`src/rtl/fib_engine.sv`:
```
// fib_engine - iterative Fibonacci / Lucas term generator.
//
// Accepts an index n and a mode over a valid/ready request channel, walks the
// sequence one step per clock, and returns X(n) mod 2^W plus an overflow flag
// over a valid/ready response channel. One request in flight at a time.
//
// Parameters
//   W  result/datapath width (W >= 2)
//   N  index width; maximum index is 2^N-1
//
// Ports
//   clk        clock, rising edge
//   rst        asynchronous, active-high reset
//   in_valid   request valid
//   in_ready   engine idle and able to accept a request
//   in_n       requested index
//   in_mode    0 = Fibonacci (X0=0, X1=1), 1 = Lucas (X0=2, X1=1)
//   abort      cancel the computation in progress (ignored in IDLE/DONE)
//   out_valid  result valid
//   out_ready  consumer accepts the result
//   out_data   X(n) mod 2^W
//   out_ovf    true X(n) >= 2^W
//   busy       computation in progress (SEED or CALC)
//
// State | meaning
// ------+----------------------------------------------------------
// IDLE  | waiting for a request; in_ready=1
// SEED  | load a=X0, b=X1 for the latched mode, clear overflow, k=0
// CALC  | step the recurrence until k==n, then capture a
// DONE  | result presented; out_valid=1 until out_ready

module fib_engine #(
  parameter int W = 16,
  parameter int N = 6
) (
  input  logic         clk,
  input  logic         rst,
  input  logic         in_valid,
  output logic         in_ready,
  input  logic [N-1:0] in_n,
  input  logic         in_mode,
  input  logic         abort,
  output logic         out_valid,
  input  logic         out_ready,
  output logic [W-1:0] out_data,
  output logic         out_ovf,
  output logic         busy
);

  typedef enum logic [1:0] {
    S_IDLE = 2'd0,
    S_SEED = 2'd1,
    S_CALC = 2'd2,
    S_DONE = 2'd3
  } state_t;

  state_t       state;
  state_t       state_nxt;

  logic [N-1:0] n_q;
  logic         mode_q;
  logic [N-1:0] k;
  logic [W-1:0] a;
  logic [W-1:0] b;
  logic         ovf_a;
  logic         ovf_b;
  logic [W:0]   sum;
  logic         at_n;

  // Sum is one bit wider than the datapath; bit W is the carry out.
  assign sum  = {1'b0, a} + {1'b0, b};
  assign at_n = (k == n_q);

  always_ff @(posedge clk or posedge rst) begin
    if (rst) state <= S_IDLE;
    else     state <= state_nxt;
  end

  always_comb begin
    state_nxt = state;
    case (state)
      S_IDLE: if (in_valid)   state_nxt = S_SEED;
      S_SEED: state_nxt = abort ? S_IDLE : S_CALC;
      S_CALC: begin
        if (abort)     state_nxt = S_IDLE;
        else if (at_n) state_nxt = S_DONE;
      end
      S_DONE: if (out_ready)  state_nxt = S_IDLE;
      default:                state_nxt = S_IDLE;
    endcase
  end

  always_ff @(posedge clk or posedge rst) begin
    if (rst) begin
      n_q      <= '0;
      mode_q   <= 1'b0;
      k        <= '0;
      a        <= '0;
      b        <= '0;
      ovf_a    <= 1'b0;
      ovf_b    <= 1'b0;
      out_data <= '0;
      out_ovf  <= 1'b0;
    end else begin
      case (state)
        S_IDLE: begin
          if (in_valid) begin
            n_q    <= in_n;
            mode_q <= in_mode;
          end
        end
        S_SEED: begin
          // Seeding is harmless on abort: the registers are reloaded before use.
          a     <= mode_q ? W'(2) : W'(0);
          b     <= W'(1);
          ovf_a <= 1'b0;
          ovf_b <= 1'b0;
          k     <= '0;
        end
        S_CALC: begin
          if (!abort) begin
            if (at_n) begin
              out_data <= a;
              out_ovf  <= ovf_a;
            end else begin
              // Overflow is sticky and trails b by one step, so a wrap that
              // only reaches X(n+1) never marks the returned X(n).
              a     <= b;
              b     <= sum[W-1:0];
              ovf_a <= ovf_b;
              ovf_b <= sum[W] | ovf_a | ovf_b;
              k     <= k + N'(1);
            end
          end
        end
        default: ;
      endcase
    end
  end

  assign in_ready  = (state == S_IDLE);
  assign out_valid = (state == S_DONE);
  assign busy      = (state == S_SEED) || (state == S_CALC);

endmodule

```
`config.mk`:
```
export PLATFORM = ihp-sg13g2
export DESIGN_NAME = fib_engine
export DESIGN_NICKNAME = d
export VERILOG_FILES = /design/src/rtl/fib_engine.sv
export SDC_FILE = /design/constraint.sdc
export NUM_CORES = 1
export LEC_CHECK = 0
export BUFFER_PORTS_ARGS = -buffer_cell sg13g2_buf_1
export CAP_MARGIN = 15
export CORE_MARGIN = 20
export CORE_UTILIZATION = 50
export DETAILED_ROUTE_END_ITERATION = 8
export GPL_TIMING_DRIVEN = 0
export PLACE_DENSITY_LB_ADDON = 0.2
export SKIP_CTS_REPAIR_TIMING = 1
export SYNTH_ARGS = -nofsm -noshare
export SYNTH_HDL_FRONTEND = slang
export SYNTH_SLANG_ARGS = --single-unit
```
`constraint.sdc`:
```
create_clock -name clk -period 1.9 [get_ports clk]
set_input_delay 0.38 -clock clk [delete_from_list [all_inputs] [get_ports clk]]
set_output_delay 0.38 -clock clk [all_outputs]
set_load 0.01 [all_outputs]
```
`ihp-sg13g2_excerpts/config.mk`:
```
# Excerpt of ihp-sg13g2/config.mk
# The design's config.mk overrides what is set with ?=.
export DONT_USE_CELLS += \
sg13g2_lgcp_1 \
sg13g2_sighold \
sg13g2_slgcp_1 \
sg13g2_dfrbp_2
export IO_PLACER_V ?= Metal2
export IO_PLACER_H ?= Metal3
export MIN_ROUTING_LAYER    ?= Metal2
export MAX_ROUTING_LAYER    ?= Metal5
```
`ihp-sg13g2_excerpts/tech.lef`:
```
# Excerpt of ihp-sg13g2/lef/sg13g2_tech.lef
LAYER Metal2
  TYPE ROUTING ;
  DIRECTION VERTICAL ;
  PITCH 0.48 ;
  WIDTH 0.20 ;
END Metal2
LAYER Metal3
  TYPE ROUTING ;
  DIRECTION HORIZONTAL ;
  PITCH 0.42 ;
  WIDTH 0.20 ;
END Metal3
LAYER Metal4
  TYPE ROUTING ;
  DIRECTION VERTICAL ;
  PITCH 0.48 ;
  WIDTH 0.20 ;
END Metal4
LAYER Metal5
  TYPE ROUTING ;
  DIRECTION HORIZONTAL ;
  PITCH 0.42 ;
  WIDTH 0.20 ;
END Metal5
# Excerpt of ihp-sg13g2/lef/sg13g2_stdcell.lef
SITE CoreSite
  CLASS CORE ;
  SIZE 0.48 BY 3.78 ;
END CoreSite
```
`ihp-sg13g2_excerpts/setRC.tcl`:
```
# Excerpt of ihp-sg13g2/setRC.tcl
# kohm/um and pF/um, for estimates until the routed wires are extracted.
set_layer_rc -layer Metal2 -resistance 2.53519E-03 -capacitance 1.69121E-04
set_layer_rc -layer Metal3 -resistance 1.54329E-03 -capacitance 1.82832E-04
set_layer_rc -layer Metal4 -resistance 6.31424E-04 -capacitance 1.66454E-04
set_layer_rc -layer Metal5 -resistance 6.84051E-04 -capacitance 8.57431E-05
set_wire_rc -signal -resistance 2.07259E-03 -capacitance 1.73072E-04
set_wire_rc -clock -resistance 2.48603E-03 -capacitance 1.44812E-04
```
`ihp-sg13g2_excerpts/cells.lib`:
```
/* Parts of the Liberty data used for synthesis and timing (excerpt, values as in the source). It
   holds, for a selection of cell families, the type with the most instances after synthesis of run
   1. It also covers part of the worst setup path after synthesis of run 1. Some of that path's arcs
   have their delay table, with only the index points near the path's slews and loads. Where several
   tables fit an arc's edges, the slowest sets its delay; tables that set no delay on this path are
   left out. Other cells, attributes and tables are omitted. */
/* ihp-sg13g2/lib/sg13g2_stdcell_typ_1p20V_25C.lib */
library (sg13g2_stdcell_typ_1p20V_25C) {
  delay_model : table_lookup;
  capacitive_load_unit (1,pf);
  leakage_power_unit : "1pW";
  time_unit : "1ns";
  voltage_unit : "1V";
  input_threshold_pct_fall : 50;
  input_threshold_pct_rise : 50;
  nom_temperature : 25;
  nom_voltage : 1.2;
  output_threshold_pct_fall : 50;
  output_threshold_pct_rise : 50;
  slew_lower_threshold_pct_fall : 20;
  slew_lower_threshold_pct_rise : 20;
  slew_upper_threshold_pct_fall : 80;
  slew_upper_threshold_pct_rise : 80;
  operating_conditions (sg13g2_stdcell_typ_1p20V_25C) {
    process : 1;
    temperature : 25;
    voltage : 1.2;
  }
  lu_table_template (TIMING_DELAY_7x7ds1) {
    variable_1 : input_net_transition;
    variable_2 : total_output_net_capacitance;
  }
  cell (sg13g2_a221oi_1) {
    area : 14.5152;
    pin (Y) {
      direction : "output";
      function : "!((A1*A2)+(B1*B2)+C1)";
      max_capacitance : 0.3;
      timing () {
        related_pin : "B2";
        timing_sense : negative_unate;
        timing_type : combinational;
        when : "(A1 * !A2 * B1 * !C1)";
        cell_fall (TIMING_DELAY_7x7ds1) {
          index_1 ("0.0966, 0.174, 0.3294");
          index_2 ("0.001, 0.0234");
          values ( \
            "0.0800068, 0.18212", \
            "0.100425, 0.214726", \
            "0.129374, 0.268733" \
          );
        }
      }
    }
    pin (A1) {
      direction : "input";
      capacitance : 0.00296655;
      rise_capacitance : 0.00294125;
      fall_capacitance : 0.00299185;
    }
    pin (A2) {
      direction : "input";
      capacitance : 0.00300247;
      rise_capacitance : 0.00305076;
      fall_capacitance : 0.00295419;
    }
    pin (B1) {
      direction : "input";
      capacitance : 0.00292453;
      rise_capacitance : 0.00291621;
      fall_capacitance : 0.00293285;
    }
    pin (B2) {
      direction : "input";
      capacitance : 0.00302059;
      rise_capacitance : 0.00308525;
      fall_capacitance : 0.00295594;
    }
    pin (C1) {
      direction : "input";
      capacitance : 0.0028559;
      rise_capacitance : 0.00293337;
      fall_capacitance : 0.00277843;
    }
  }
  cell (sg13g2_dfrbpq_1) {
    area : 48.9888;
    cell_leakage_power : 510.516;
    pin (Q) {
      direction : "output";
      function : "IQ";
      max_capacitance : 0.3;
      timing () {
        related_pin : "CLK";
        timing_sense : non_unate;
        timing_type : rising_edge;
        cell_rise (TIMING_DELAY_7x7ds1) {
          index_1 ("0.0186, 0.0966");
          index_2 ("0.001, 0.0234, 0.039");
          values ( \
            "0.156312, 0.221556, 0.264872", \
            "0.193883, 0.259702, 0.303134" \
          );
        }
      }
    }
    pin (CLK) {
      direction : "input";
      capacitance : 0.00276968;
      rise_capacitance : 0.00296935;
      fall_capacitance : 0.00253673;
    }
    pin (D) {
      direction : "input";
      capacitance : 0.00141962;
      rise_capacitance : 0.00140953;
      fall_capacitance : 0.00142972;
    }
    pin (RESET_B) {
      direction : "input";
      capacitance : 0.00508666;
      rise_capacitance : 0.00509659;
      fall_capacitance : 0.00507838;
    }
    ff (IQ,IQN) {
      clear : "RESET_B'";
      clocked_on : "CLK";
      next_state : "D";
    }
  }
  cell (sg13g2_mux2_1) {
    area : 18.144;
    cell_leakage_power : 246.339;
    pin (X) {
      direction : "output";
      function : "(!S*A0)+(S*A1)";
      max_capacitance : 0.3;
    }
    pin (A0) {
      direction : "input";
      capacitance : 0.00278055;
      rise_capacitance : 0.00282301;
      fall_capacitance : 0.00273808;
    }
    pin (A1) {
      direction : "input";
      capacitance : 0.00288461;
      rise_capacitance : 0.0029269;
      fall_capacitance : 0.00284232;
    }
    pin (S) {
      direction : "input";
      capacitance : 0.00505031;
      rise_capacitance : 0.00509659;
      fall_capacitance : 0.00500403;
    }
  }
  cell (sg13g2_nand3_1) {
    area : 9.072;
    pin (Y) {
      direction : "output";
      function : "!(A*B*C)";
      max_capacitance : 0.3;
      timing () {
        related_pin : "B";
        timing_sense : negative_unate;
        timing_type : combinational;
        cell_fall (TIMING_DELAY_7x7ds1) {
          index_1 ("0.0186, 0.0966");
          index_2 ("0.001, 0.0234, 0.039");
          values ( \
            "0.0533148, 0.188643, 0.281644", \
            "0.0793009, 0.223065, 0.316535" \
          );
        }
      }
    }
    pin (A) {
      direction : "input";
      capacitance : 0.00287977;
      rise_capacitance : 0.00291574;
      fall_capacitance : 0.0028438;
    }
    pin (B) {
      direction : "input";
      capacitance : 0.00300949;
      rise_capacitance : 0.00311491;
      fall_capacitance : 0.00290407;
    }
    pin (C) {
      direction : "input";
      capacitance : 0.00297917;
      rise_capacitance : 0.00310025;
      fall_capacitance : 0.00285809;
    }
  }
  cell (sg13g2_nor2_1) {
    area : 7.2576;
    cell_leakage_power : 82.9235;
    pin (Y) {
      direction : "output";
      function : "!(A+B)";
      max_capacitance : 0.3;
    }
    pin (A) {
      direction : "input";
      capacitance : 0.00304068;
      rise_capacitance : 0.00301218;
      fall_capacitance : 0.00306918;
    }
    pin (B) {
      direction : "input";
      capacitance : 0.00291906;
      rise_capacitance : 0.00299277;
      fall_capacitance : 0.00284534;
    }
  }
  cell (sg13g2_o21ai_1) {
    area : 9.072;
    cell_leakage_power : 126.64;
    pin (Y) {
      direction : "output";
      function : "!((A1+A2)*B1)";
      max_capacitance : 0.3;
      timing () {
        related_pin : "B1";
        timing_sense : negative_unate;
        timing_type : combinational;
        when : "(!A1 * A2)";
        cell_fall (TIMING_DELAY_7x7ds1) {
          index_1 ("0.0966, 0.174");
          index_2 ("0.001, 0.0234, 0.039");
          values ( \
            "0.0513187, 0.164905, 0.230136", \
            "0.0623565, 0.198658, 0.268314" \
          );
        }
      }
    }
    pin (A1) {
      direction : "input";
      capacitance : 0.00337155;
      rise_capacitance : 0.00346418;
      fall_capacitance : 0.00327892;
    }
    pin (A2) {
      direction : "input";
      capacitance : 0.0033406;
      rise_capacitance : 0.00352754;
      fall_capacitance : 0.00315366;
    }
    pin (B1) {
      direction : "input";
      capacitance : 0.00320963;
      rise_capacitance : 0.00329962;
      fall_capacitance : 0.00311964;
    }
  }
}
```
# The excerpt's cells in the synthesized netlist of run 1
[synth_cells_by_type]
columns = ["lib_cell", "count", "total_area_um2"]
rows = [
  ["dfrbpq_1", 66, 3233.3],
  ["o21ai_1", 32, 290.3],
  ["nor2_1", 32, 232.2],
  ["mux2_1", 28, 508.0],
  ["nand3_1", 20, 181.4],
  ["a221oi_1", 3, 43.5],
  ["types not in the excerpt (23)", 175, 1772.4],
  ["all cells", 356, 6261.3],
]

# Worst setup path after synthesis of run 1, arc by arc
# No wires, ideal clock.
[synth_path_start]
path_type = "reg-to-reg"
launch_clk_at_ns = 0.0000
[synth_arcs]
columns = ["lib_cell", "pins", "edge_in_out", "input_slew_ns", "fanout", "output_load_pF", "arc_delay_ns", "t_out_ns"]
rows = [
  ["dfrbpq_1", "CLK -> Q", "rise -> rise", 0.0000, 6, 0.0206, 0.2044, 0.2044],
  ["a22oi_1", "B2 -> Y", "rise -> fall", 0.0925, 2, 0.0060, 0.0830, 0.2874],
  ["o21ai_1", "A2 -> Y", "fall -> rise", 0.0728, 2, 0.0059, 0.1147, 0.4021],
  ["a221oi_1", "B2 -> Y", "rise -> fall", 0.1012, 2, 0.0054, 0.1015, 0.5036],
  ["a21o_1", "B1 -> X", "fall -> fall", 0.0884, 3, 0.0090, 0.1424, 0.6459],
  ["a22oi_1", "A1 -> Y", "fall -> rise", 0.0456, 3, 0.0068, 0.0980, 0.7440],
  ["nand3b_1", "A_N -> Y", "rise -> rise", 0.0987, 1, 0.0031, 0.0951, 0.8390],
  ["nand3_1", "B -> Y", "rise -> fall", 0.0367, 3, 0.0131, 0.1336, 0.9726],
  ["mux2_1", "S -> X", "fall -> fall", 0.1314, 1, 0.0029, 0.1544, 1.1270],
  ["a221oi_1", "B1 -> Y", "fall -> rise", 0.0351, 1, 0.0033, 0.1218, 1.2487],
  ["o21ai_1", "B1 -> Y", "rise -> fall", 0.1112, 1, 0.0014, 0.0557, 1.3044],
]
[synth_path_end]
t_arrival_ns = 1.3044
required_time_ns = 1.7755
slack_ns = 0.4711

==> summary.md, run 1 <==
| Metric | Value |
|---|---|
| Synthesis-stage register bit count | `66` |
| Largest net degree at the start of global routing | `17` |
| Share of layout cells above drive strength 1 | `6.998%` |
| Startpoint Class | `register` |
| Antenna violations before repair | `0` |
| Max Cap Violations | `0` |
| Clock-pin slew on the worst setup and hold paths | `30 ps` |
| Die area | `23,080 sq um` |
| Status | `finished, violations left` |
| Min Tclk post-route | `1755 ps` |
| Worst-Skew Late Latency | `340 ps` |
| Hold Fails Final Rpt | `0` |
| Seq/Total Area, Yosys | `51.64%` |
| R2R Path Start | `a[0]$_DFFE_PP0P_` |
| Fraction of the mapped netlist area in simple logic gates | `around 17%` |
| Drt first pass iters | `4` |
| Die boundary height | `151.9 microns` |
| Compound-Gate Fraction of Synth Area | `about an eighth` |
| HPWL after DPL | `8054 microns` |
| Crit. Startpoint | `a[0]$_DFFE_PP0P_` |
| Vias in the first global route | `2,782` |
| Syn_nets | `368` |
| Ys flop type | `dfrbpq_1` |
| PD cells | `568.5 nW/um^2` |
| Mux cell area share after synthesis | `8.433%` |
| Flop2flop setup slack | `between 100 and 150 ps` |
| Comb pwr share | `around a fifth` |
| Synth area leader | `dfrbpq_1` |
| Tcrit/Tclk final | `between 90 and 100%` |
| XOR/XNOR Fraction of Synth Area | `6.259%` |
| Pre-CTS setup slack | `-113.2 ps` |
| Core region area | `11,790 sq um` |
| Synth warn | `1` |
| Cells after synthesis | `356` |
| Netlist Area Pre-Place | `6261 sq um` |
| Clock root cell | `buf_4` |
| Sequential power share | `54.7%` |
| Worst Reg-to-Reg Cells | `10` |
| RSZ-0062 raised after global routing | `false` |
| Switching share of total power | `approximately a quarter` |
| Critical Path Sink | `b[14]$_DFFE_PP0P_` |
| H-tree Lvls | `4` |
| Unique masters post-synth | `29` |
| Max-slew violations | `0` |
| Most frequent cells after synthesis | `dfrbpq_1 (66), nor2_1 (32), o21ai_1 (32), mux2_1 (28), nand2_1 (26)` |
| DR DRC count | `0` |
| Clk pwr share | `26.5%` |
| Tapcell count | `0` |
| Top-area cell type share of the netlist area | `51.64%` |
| Starting density of the core | `53.12%` |
| Diodes inserted | `0` |
| Slew margin rel. | `86.75%` |
| Standard-cell rows | `28` |
| Max-fanout violation count | `1` |
| Worst Tran Pin Value | `332.3 ps` |
| Min-Delay Path Class | `in2reg` |
| Drt total wl | `11,090 microns` |
| IO Port Bufs | `31` |
| CTS Sinks | `between 60 and 70` |
| Skew final | `5.034 ps` |
| DR vias | `~2,700` |
| Layout fillers | `600` |
| Synth top area cells | `dfrbpq_1 (52%), mux2_1 (8.1%), o21ai_1 (4.6%)` |
| NetSw | `953.6 uW` |
| Wire per inst | `25.03 microns` |
| Total CTS buffers | `17` |
| Failing checks | `fanout limit` |
| Post-route ant nets | `0` |
| Lkg Pwr | `0.3309 uW` |
| F_max | `569.9 MHz` |
| RePlAce Congestion | `0.4906` |
| Critical path peak fanout | `5` |
| Final worst slack | `around 150 ps` |
| Final nets | `443` |
| CP required | `roughly 2100 ps` |
| RR Endpoint | `b[14]$_DFFE_PP0P_` |
| Largest family of logic cells by synthesized area | `simple AND/OR/NAND/NOR gates` |
| Crit path capture type | `register` |
| Most frequent cell after synthesis | `dfrbpq_1` |
| P&R area growth vs syn | `14.20%` |
| GR Util All Layers | `6.841%` |
| IO Pins | `32` |
| Critical path class | `reg2reg` |
| First-pass GRT wire length | `17,800 microns` |
| Syn avg cell area | `17.59 sq um` |
| Initial drt markers | `192` |
| Int Power | `between 3000 and 4000 uW` |
| GRT overflow | `0` |
| Die Wd | `151.9 microns` |
| Critical Path AT | `1970 ps` |
| Finish-stage setup viols | `0` |
| CTS tree | `done` |
| Peak supply drop | `about 4.4 mV` |
| Drt via density | `~6.1` |
| Fin Hold WS | `229.3 ps` |
| Clock buffer depth | `2` |
[metal layers]
layer / global-route usage [%] / routed length (microns) / up-vias
Metal1: - / - / 1442
Metal3: 10.44 / 4748 / 36
Metal5: 0 / 27 / -
Metal2: 17.81 / 6145 / 1216
Metal4: 0 / 169 / 3
[power groups by stage]
stage	clock [uW]	sequential (uW)	combinational [uW]
floorplan	0	2220	525
CTS	1090	2230	755
detailed placement	0	2240	748
finish	1080	2220	766
global route	1160	2240	855
global placement	0	2250	686
[how the worst min path moves through the flow]
stage                                  from            endpoint  cells after the start
after floorplan           ovf_b$_DFFE_PP0P_   ovf_b$_DFFE_PP0P_                      2
after global placement    ovf_b$_DFFE_PP0P_   ovf_b$_DFFE_PP0P_                      2
after detailed placement  ovf_b$_DFFE_PP0P_   ovf_b$_DFFE_PP0P_                      2
after CTS                           in_n[4]  n_q[4]$_DFFE_PP0P_                      2
after global routing                in_mode  mode_q$_DFFE_PP0P_                      2
final                               in_n[4]  n_q[4]$_DFFE_PP0P_                      2
[worst max-delay path: stages, from the launching register on]
cell and delay, ps:
dfrbpq_1 240, a22oi_1 110, o21ai_1 150, a221oi_1 150, a21o_1 170, a22oi_1 160
nand3b_1 120, nand3_1 180, xnor2_1 160, o21ai_1 100, nor2b_1 110
[through the flow]
step	setup TNS, ps	total power (uW)	cells	util [%]	area, sq um
after floorplan	0	2745	356	-	6261
after global placement	-22190	2931	387	55.03	6486
after detailed placement	-826.0	2993	410	56.45	6653
after CTS	-868.6	4071	441	60.42	7122
after global routing	0	4257	443	60.67	7151
final	0	4065	443	60.67	7151
[state kept, by name, indices dropped and copies added (netlist names)]
register / count
a: 16
b: 16
out_data: 16
k: 6
n_q: 6
state: 2
mode_q: 1
out_ovf: 1
ovf_a: 1
ovf_b: 1
[kinds of logic after synthesis]
kind of cell / after synthesis
AOI/OAI and AO/OA: 76
xor gates and xnor gates: 27
buffers and inverters: 31
DFF: 66
muxes: 29
and+or+nand+nor: 127
[placed cells by master (no fill, tap or decap), drive strengths merged]
cell    netlist  final
a21o         18     18
a21oi        17     17
a221oi        3      3
a22oi         6      6
and2         10     10
and3          1      1
buf          14     87
dfrbpq       66     66
inv          17     31
mux2         29     29
nand2        27     27
nand2b        9      9
nand3        20     20
nand3b        5      5
nand4         4      4
nor2         33     33
nor2b         6      6
nor3          9      9
o21ai        32     32
or2           1      1
or3           2      2
xnor2        15     15
xor2         12     12
[cell type report]
| type | count | area (sq um) | share of cell area, % |
|---|---|---|---|
| clock inverter | 14 | 76.20 | 1.066 |
| buffer | 14 | 139.7 | 1.954 |
| timing repair buffer | 56 | 413.7 | 5.785 |
| multi-input combinational | 259 | 2803 | 39.20 |
| inverter | 17 | 92.53 | 1.294 |
| clock buffer | 17 | 391.9 | 5.481 |
| sequential | 66 | 3233 | 45.22 |
Power figures use the tool's default switching activity.
==> inputs of run 2 (changes only) <==
- GPL_TIMING_DRIVEN: 0 -> unset
- REMOVE_ABC_BUFFERS: unset -> 1
==> run 2 against run 1 <==
Against the previous run: the run still ends with fanout limit unresolved; clock-buffer cell count is the same; register-to-register slack gained 50 ps; sequential share of layout area grew 0.48 points; clock skew is essentially flat; clock power is essentially flat; setup slack gained 51 ps; first-iteration DRC count shrank 19%; largest cell class unchanged; highest routed layer is now Metal4.
==> summary.md, run 2 (synthesis results as in run 1) <==
| Metric | Value |
|---|---|
| H-tree Lvls | `4` |
| Critical path peak fanout | `8` |
| Startpoint Class | `register` |
| CTS Sinks | `66` |
| Most frequent cells in the layout | `dfrbpq_1 (66), buf_1 (57), nor2_1 (32), o21ai_1 (32), inv_1 (31)` |
| Die area | `between 20,000 and 25,000 sq um` |
| CTS tree | `done` |
| Peak supply drop | `11.94 mV` |
| Final nets | `436` |
| Standard-cell rows | `28` |
| Initial drt markers | `155` |
| Failing checks | `fanout limit` |
| Clock root cell | `buf_4` |
| IO Port Bufs | `31` |
| Drt via density | `6.092` |
| PnR Total Power | `3982 uW` |
| Switching share of total power | `22.56%` |
| DR DRC count | `0` |
| Post-route ant nets | `0` |
| Clock-pin slew on the worst setup and hold paths | `roughly 30 ps` |
| Sequential power share | `56.2%` |
| DR vias | `2,656` |
| Comb pwr share | `roughly 17%` |
| Lkg Pwr | `0.3341 uW` |
| Setup TNS | `0 ps` |
| Worst Reg-to-Reg Cells | `9` |
| Share of layout cells above drive strength 1 | `6.651%` |
| IO Pins | `32` |
| Tapcell count | `0` |
| Slew margin rel. | `86.96%` |
| Antenna violations before repair | `0` |
| Int Power | `3083 uW` |
| Fin Hold WS | `236.3 ps` |
| Status | `finished, violations left` |
| CP required | `2080 ps` |
| RePlAce Congestion | `0.4850` |
| P&R area growth vs syn | `13.01%` |
| Max-slew violations | `0` |
| Total CTS buffers | `17` |
| F_max | `587.0 MHz` |
| Tcrit/Tclk final | `89.67%` |
| Finish-stage setup viols | `0` |
| Worst Tran Pin Value | `326.9 ps` |
| Crit path capture type | `register` |
| Worst-Skew Late Latency | `about 330 ps` |
| Drt total wl | `10,170 microns` |
| GRT overflow | `0` |
| Hold Fails Final Rpt | `0` |
| RR Endpoint | `b[5]$_DFFE_PP0P_` |
| R2R Path Start | `k[2]$_DFFE_PP0P_` |
| Commonest non-fill, non-tap cell in the layout | `dfrbpq_1` |
| GR Util All Layers | `around 6.2%` |
| Clk pwr share | `between 20% and 30%` |
| Die boundary height | `151.9 microns` |
| Worst hold endpoint | `n_q[4]$_DFFE_PP0P_` |
| Max-fanout violation count | `1` |
| Min-Delay Path Class | `in2reg` |
| Hold Path Stages | `2` |
| NetSw | `898.5 uW` |
| Diodes inserted | `0` |
| Clock buffer depth | `2` |
| Wire per inst | `23.31 microns` |
| Core region area | `11,790 sq um` |
| Flop2flop setup slack | `~200 ps` |
| Min Tclk post-route | `1704 ps` |
| Drt first pass iters | `4` |
| First-pass GRT wire length | `around 17,000 microns` |
| Largest net degree at the start of global routing | `17` |
| Top flop regs | `a (16), b (16), out_data (16)` |
| Vias in the first global route | `2,701` |
| Die Wd | `151.9 microns` |
| Skew final | `~5.4 ps` |
| Worst hold start | `in_n[4]` |
| PD cells | `562.7 nW/um^2` |
| HPWL after DPL | `7545 microns` |
| Critical path class | `reg2reg` |
| Starting density of the core | `53.12%` |
| Critical Path AT | `1880 ps` |
| Max Cap Violations | `0` |
run 2: cell count changes in the layout (fill, tap and decap cells not counted), sizes merged:
cell / delta
buf: -7
run 2: worst max-delay path by stage:
stage	end	start	slack, ps	cells after the start
finish	b[5]$_DFFE_PP0P_	k[2]$_DFFE_PP0P_	200	9
global route	b[5]$_DFFE_PP0P_	k[2]$_DFFE_PP0P_	-7	9
CTS	b[5]$_DFFE_PP0P_	k[2]$_DFFE_PP0P_	170	9
detailed placement	b[5]$_DFFE_PP0P_	abort	180	8
global placement	b[5]$_DFFE_PP0P_	abort	230	8
floorplan	k[5]$_DFFE_PP0P_	abort	60	7
run 2: critical path: stages (launching register included):
cell and delay, ps:
dfrbpq_1 220, xnor2_1 110, nand4_1 140, nor3_1 270, nor2b_2 160, nor2_2 200, buf_2 180, buf_1 100
a21oi_1 40, o21ai_1 140
run 2: cell type report:
type,count,area (sq um)
multi-input cells,259,2800
inverters,17,92.53
clock buffers,17,391.9
repair buffers,63,482.6
fillers,609,4710
clock inverters,14,76.20
flip-flops and latches,66,3233
run 2: power by group through the flow:
stage / Combinational, uW / Clock, uW / Sequential [uW]
2_1_floorplan: 450 / 0 / 2240
3_3_place_gp: 672 / 0 / 2250
3_5_place_dp: 689 / 0 / 2260
4_1_cts: 697 / 1070 / 2240
5_1_grt: 774 / 1130 / 2260
6_report: 692 / 1050 / 2240
run 2: through the flow:
stage | area [sq um] | cells | util [%] | worst slack (ps)
after global placement | 6604 | 405 | 56.03 | 229.0
after CTS | 7073 | 436 | 60.01 | 173.2
final | 7076 | 436 | 60.04 | 196.3
after floorplan | 6122 | 342 | - | 59.06
after global routing | 7076 | 436 | 60.04 | -7.123
after detailed placement | 6604 | 405 | 56.03 | 181.9
run 2: metal layers:
| metal | wire (microns) | vias up | share of wire, % | track usage [%] |
|---|---|---|---|---|
| Metal1 | - | 1429 | - | - |
| Metal2 | 5555 | 1188 | 55 | 15.75 |
| Metal3 | 4425 | 39 | 44 | 9.689 |
| Metal4 | 184 | 0 | 1.8 | 0.07865 |
| Metal5 | 0 | - | 0 | 0 |
==> inputs of run 3 (changes only) <==
- clock period: 1.9 -> 2 ns (I/O delays scaled with it)
==> run 3 against run 2 <==
Against the previous run: the run still ends with fanout limit unresolved; sequential share of layout area barely moved; critical path type unchanged; via count rose by 1.4%; power fell by 5.0%; critical path depth rose by 1; final cell count rose by 0.69%; largest cell class unchanged; critical endpoint is now b[15]$_DFFE_PP0P_; sequential cell count did not move; hold slack improved by 20 ps; sequential power fell by 6%.
==> summary.md, run 3 (synthesis results as in run 1) <==
| Metric | Value |
|---|---|
| Die area | `23,080 sq um` |
| Startpoint Class | `register` |
| Drt via density | `slightly above 6` |
| GRT Metal3 Usage | `9.630%` |
| Slew margin rel. | `roughly 86%` |
| Finish-stage setup viols | `0` |
| GR Util All Layers | `6.197%` |
| Worst-Skew Late Latency | `340 ps` |
| Layout fillers | `623` |
| Drt total wl | `9931 microns` |
| Slowest-stage cell, CP | `dfrbpq_1` |
| CTS tree | `done` |
| First-pass GRT wire length | `about 17,000 microns` |
| HPWL after DPL | `between 7000 and 8000 microns` |
| PD cells | `535.0 nW/um^2` |
| Die boundary height | `~150 microns` |
| Clock buffer depth | `2` |
| Antenna violations before repair | `0` |
| Initial drt markers | `118` |
| Worst Tran Pin Value | `346.9 ps` |
| GRT overflow | `0` |
| Metal2 Use GR | `15.91%` |
| Fin util | `59.99%` |
| H-tree Lvls | `4` |
| Core region area | `approximately 12,000 sq um` |
| RSZ-0062 raised after global routing | `false` |
| Hold Fails Final Rpt | `0` |
| Placed cells | `408` |
| Min-Delay Path Class | `in2reg` |
| Layout Cells excl Fill | `439` |
| Diodes inserted | `0` |
| Tapcell count | `0` |
| Critical path cell sequence | `a22oi_1, o21ai_1, a221oi_1, a21o_1, a22oi_1, nand3b_1, nand3_1, mux2_1, a221oi_1, o21ai_1` |
| Tcrit/Tclk final | `between 80% and 90%` |
| Max-slew violations | `0` |
| IO Port Bufs | `31` |
| P&R area growth vs syn | `12.92%` |
| Failing checks | `fanout limit` |
| Largest net degree at the start of global routing | `17` |
| Skew final | `9.750 ps` |
| Status | `finished, violations left` |
| Drt first pass iters | `4` |
| Final nets | `439` |
| Worst Reg-to-Reg Cells | `10` |
| Most frequent cells in the layout | `dfrbpq_1 (66), buf_1 (65), nor2_1 (32), o21ai_1 (32), inv_1 (31)` |
| F_max | `about 600 MHz` |
| Critical path peak fanout | `6` |
| Post-route ant nets | `0` |
| Share of layout cells above drive strength 1 | `5.239%` |
| Clock root cell | `buf_4` |
| Crit path capture type | `register` |
| CTS Sinks | `66` |
| DR DRC count | `0` |
| Grt Metal4 use | `0%` |
| Hold Path Stages | `2` |
| Clock-pin slew on the worst setup and hold paths | `30 ps` |
| Peak supply drop | `4.144 mV` |
| CP required | `2220 ps` |
| Max-fanout violation count | `1` |
| IO Pins | `32` |
| Critical path class | `reg2reg` |
| Standard-cell rows | `28` |
| Max Cap Violations | `0` |
| DR vias | `2,693` |
| Starting density of the core | `about 53%` |
| Layer with the highest usage | `Metal2` |
| RePlAce Congestion | `0.4792` |
| Critical Path AT | `approximately 1900 ps` |
| Die Wd | `151.9 microns` |
| Min Tclk post-route | `~1700 ps` |
| Total CTS buffers | `17` |
| Lkg Pwr | `0.3296 uW` |
| Top flop regs | `a (16), b (16), out_data (16)` |
| Setup TNS | `0 ps` |
| Crit-path max cell delay | `roughly 240 ps` |
| Vias in the first global route | `2,787` |
| Commonest non-fill, non-tap cell in the layout | `dfrbpq_1` |
| Wire per inst | `around 23 microns` |
run 3: changes by cell type in the layout (fill, tap and decap cells not counted), sizes merged:
cell | before | now
buf | 80 | 83
run 3: per-stage QoR:
step	total power (uW)	worst slack [ps]	hold slack, ps	area, sq um
5_1_grt	3961	145.4	226.9	7071
4_1_cts	3809	322.7	242.8	7071
3_3_place_gp	2768	312.2	284.2	6603
6_report	3783	330.1	255.9	7071
3_5_place_dp	2787	282.5	301.9	6603
2_1_floorplan	2559	139.1	281.8	6122
run 3: final cells by class:
| class | count | area (sq um) | area share [%] |
|---|---|---|---|
| multi-input combinational | 259 | 2796 | 39.54 |
| timing repair buffer | 66 | 480.8 | 6.800 |
| clock buffer | 17 | 391.9 | 5.543 |
| sequential | 66 | 3233 | 45.73 |
| inverter | 17 | 92.53 | 1.309 |
| clock inverter | 14 | 76.20 | 1.078 |
run 3: path summary, 6_finish.rpt:
kind	startpoint	endpoint	slack [ps]
worst min-delay path	in_mode	mode_q$_DFFE_PP0P_	260
worst max-delay path	a[1]$_DFFE_PP0P_	b[15]$_DFFE_PP0P_	330
max in group asynchronous	rst	k[3]$_DFFE_PP0P_	1110
min in group asynchronous	rst	out_data[15]$_DFFE_PP0P_	400
worst max register to register	a[1]$_DFFE_PP0P_	b[15]$_DFFE_PP0P_	330
worst min register to register	ovf_b$_DFFE_PP0P_	ovf_b$_DFFE_PP0P_	310
run 3: critical path, delay by kind of cell (launching register included):
kind,cells,cell delay (ps)
AO/OA/AOI/OAI,7,860
flip-flops,1,240
multiplexers,1,170
AND/OR/NAND/NOR,2,280
run 3: report_power, final:
group	internal, uW	switching, uW
registers	2020	93.9
logic	278	381
clock network	624	387
total	2920	861
run 3: routing by layer:
metal	wire (microns)	vias to the layer above
Metal3	4411	43
Metal1	-	1433
Metal2	5371	1217
Metal5	0	-
Metal4	147	0
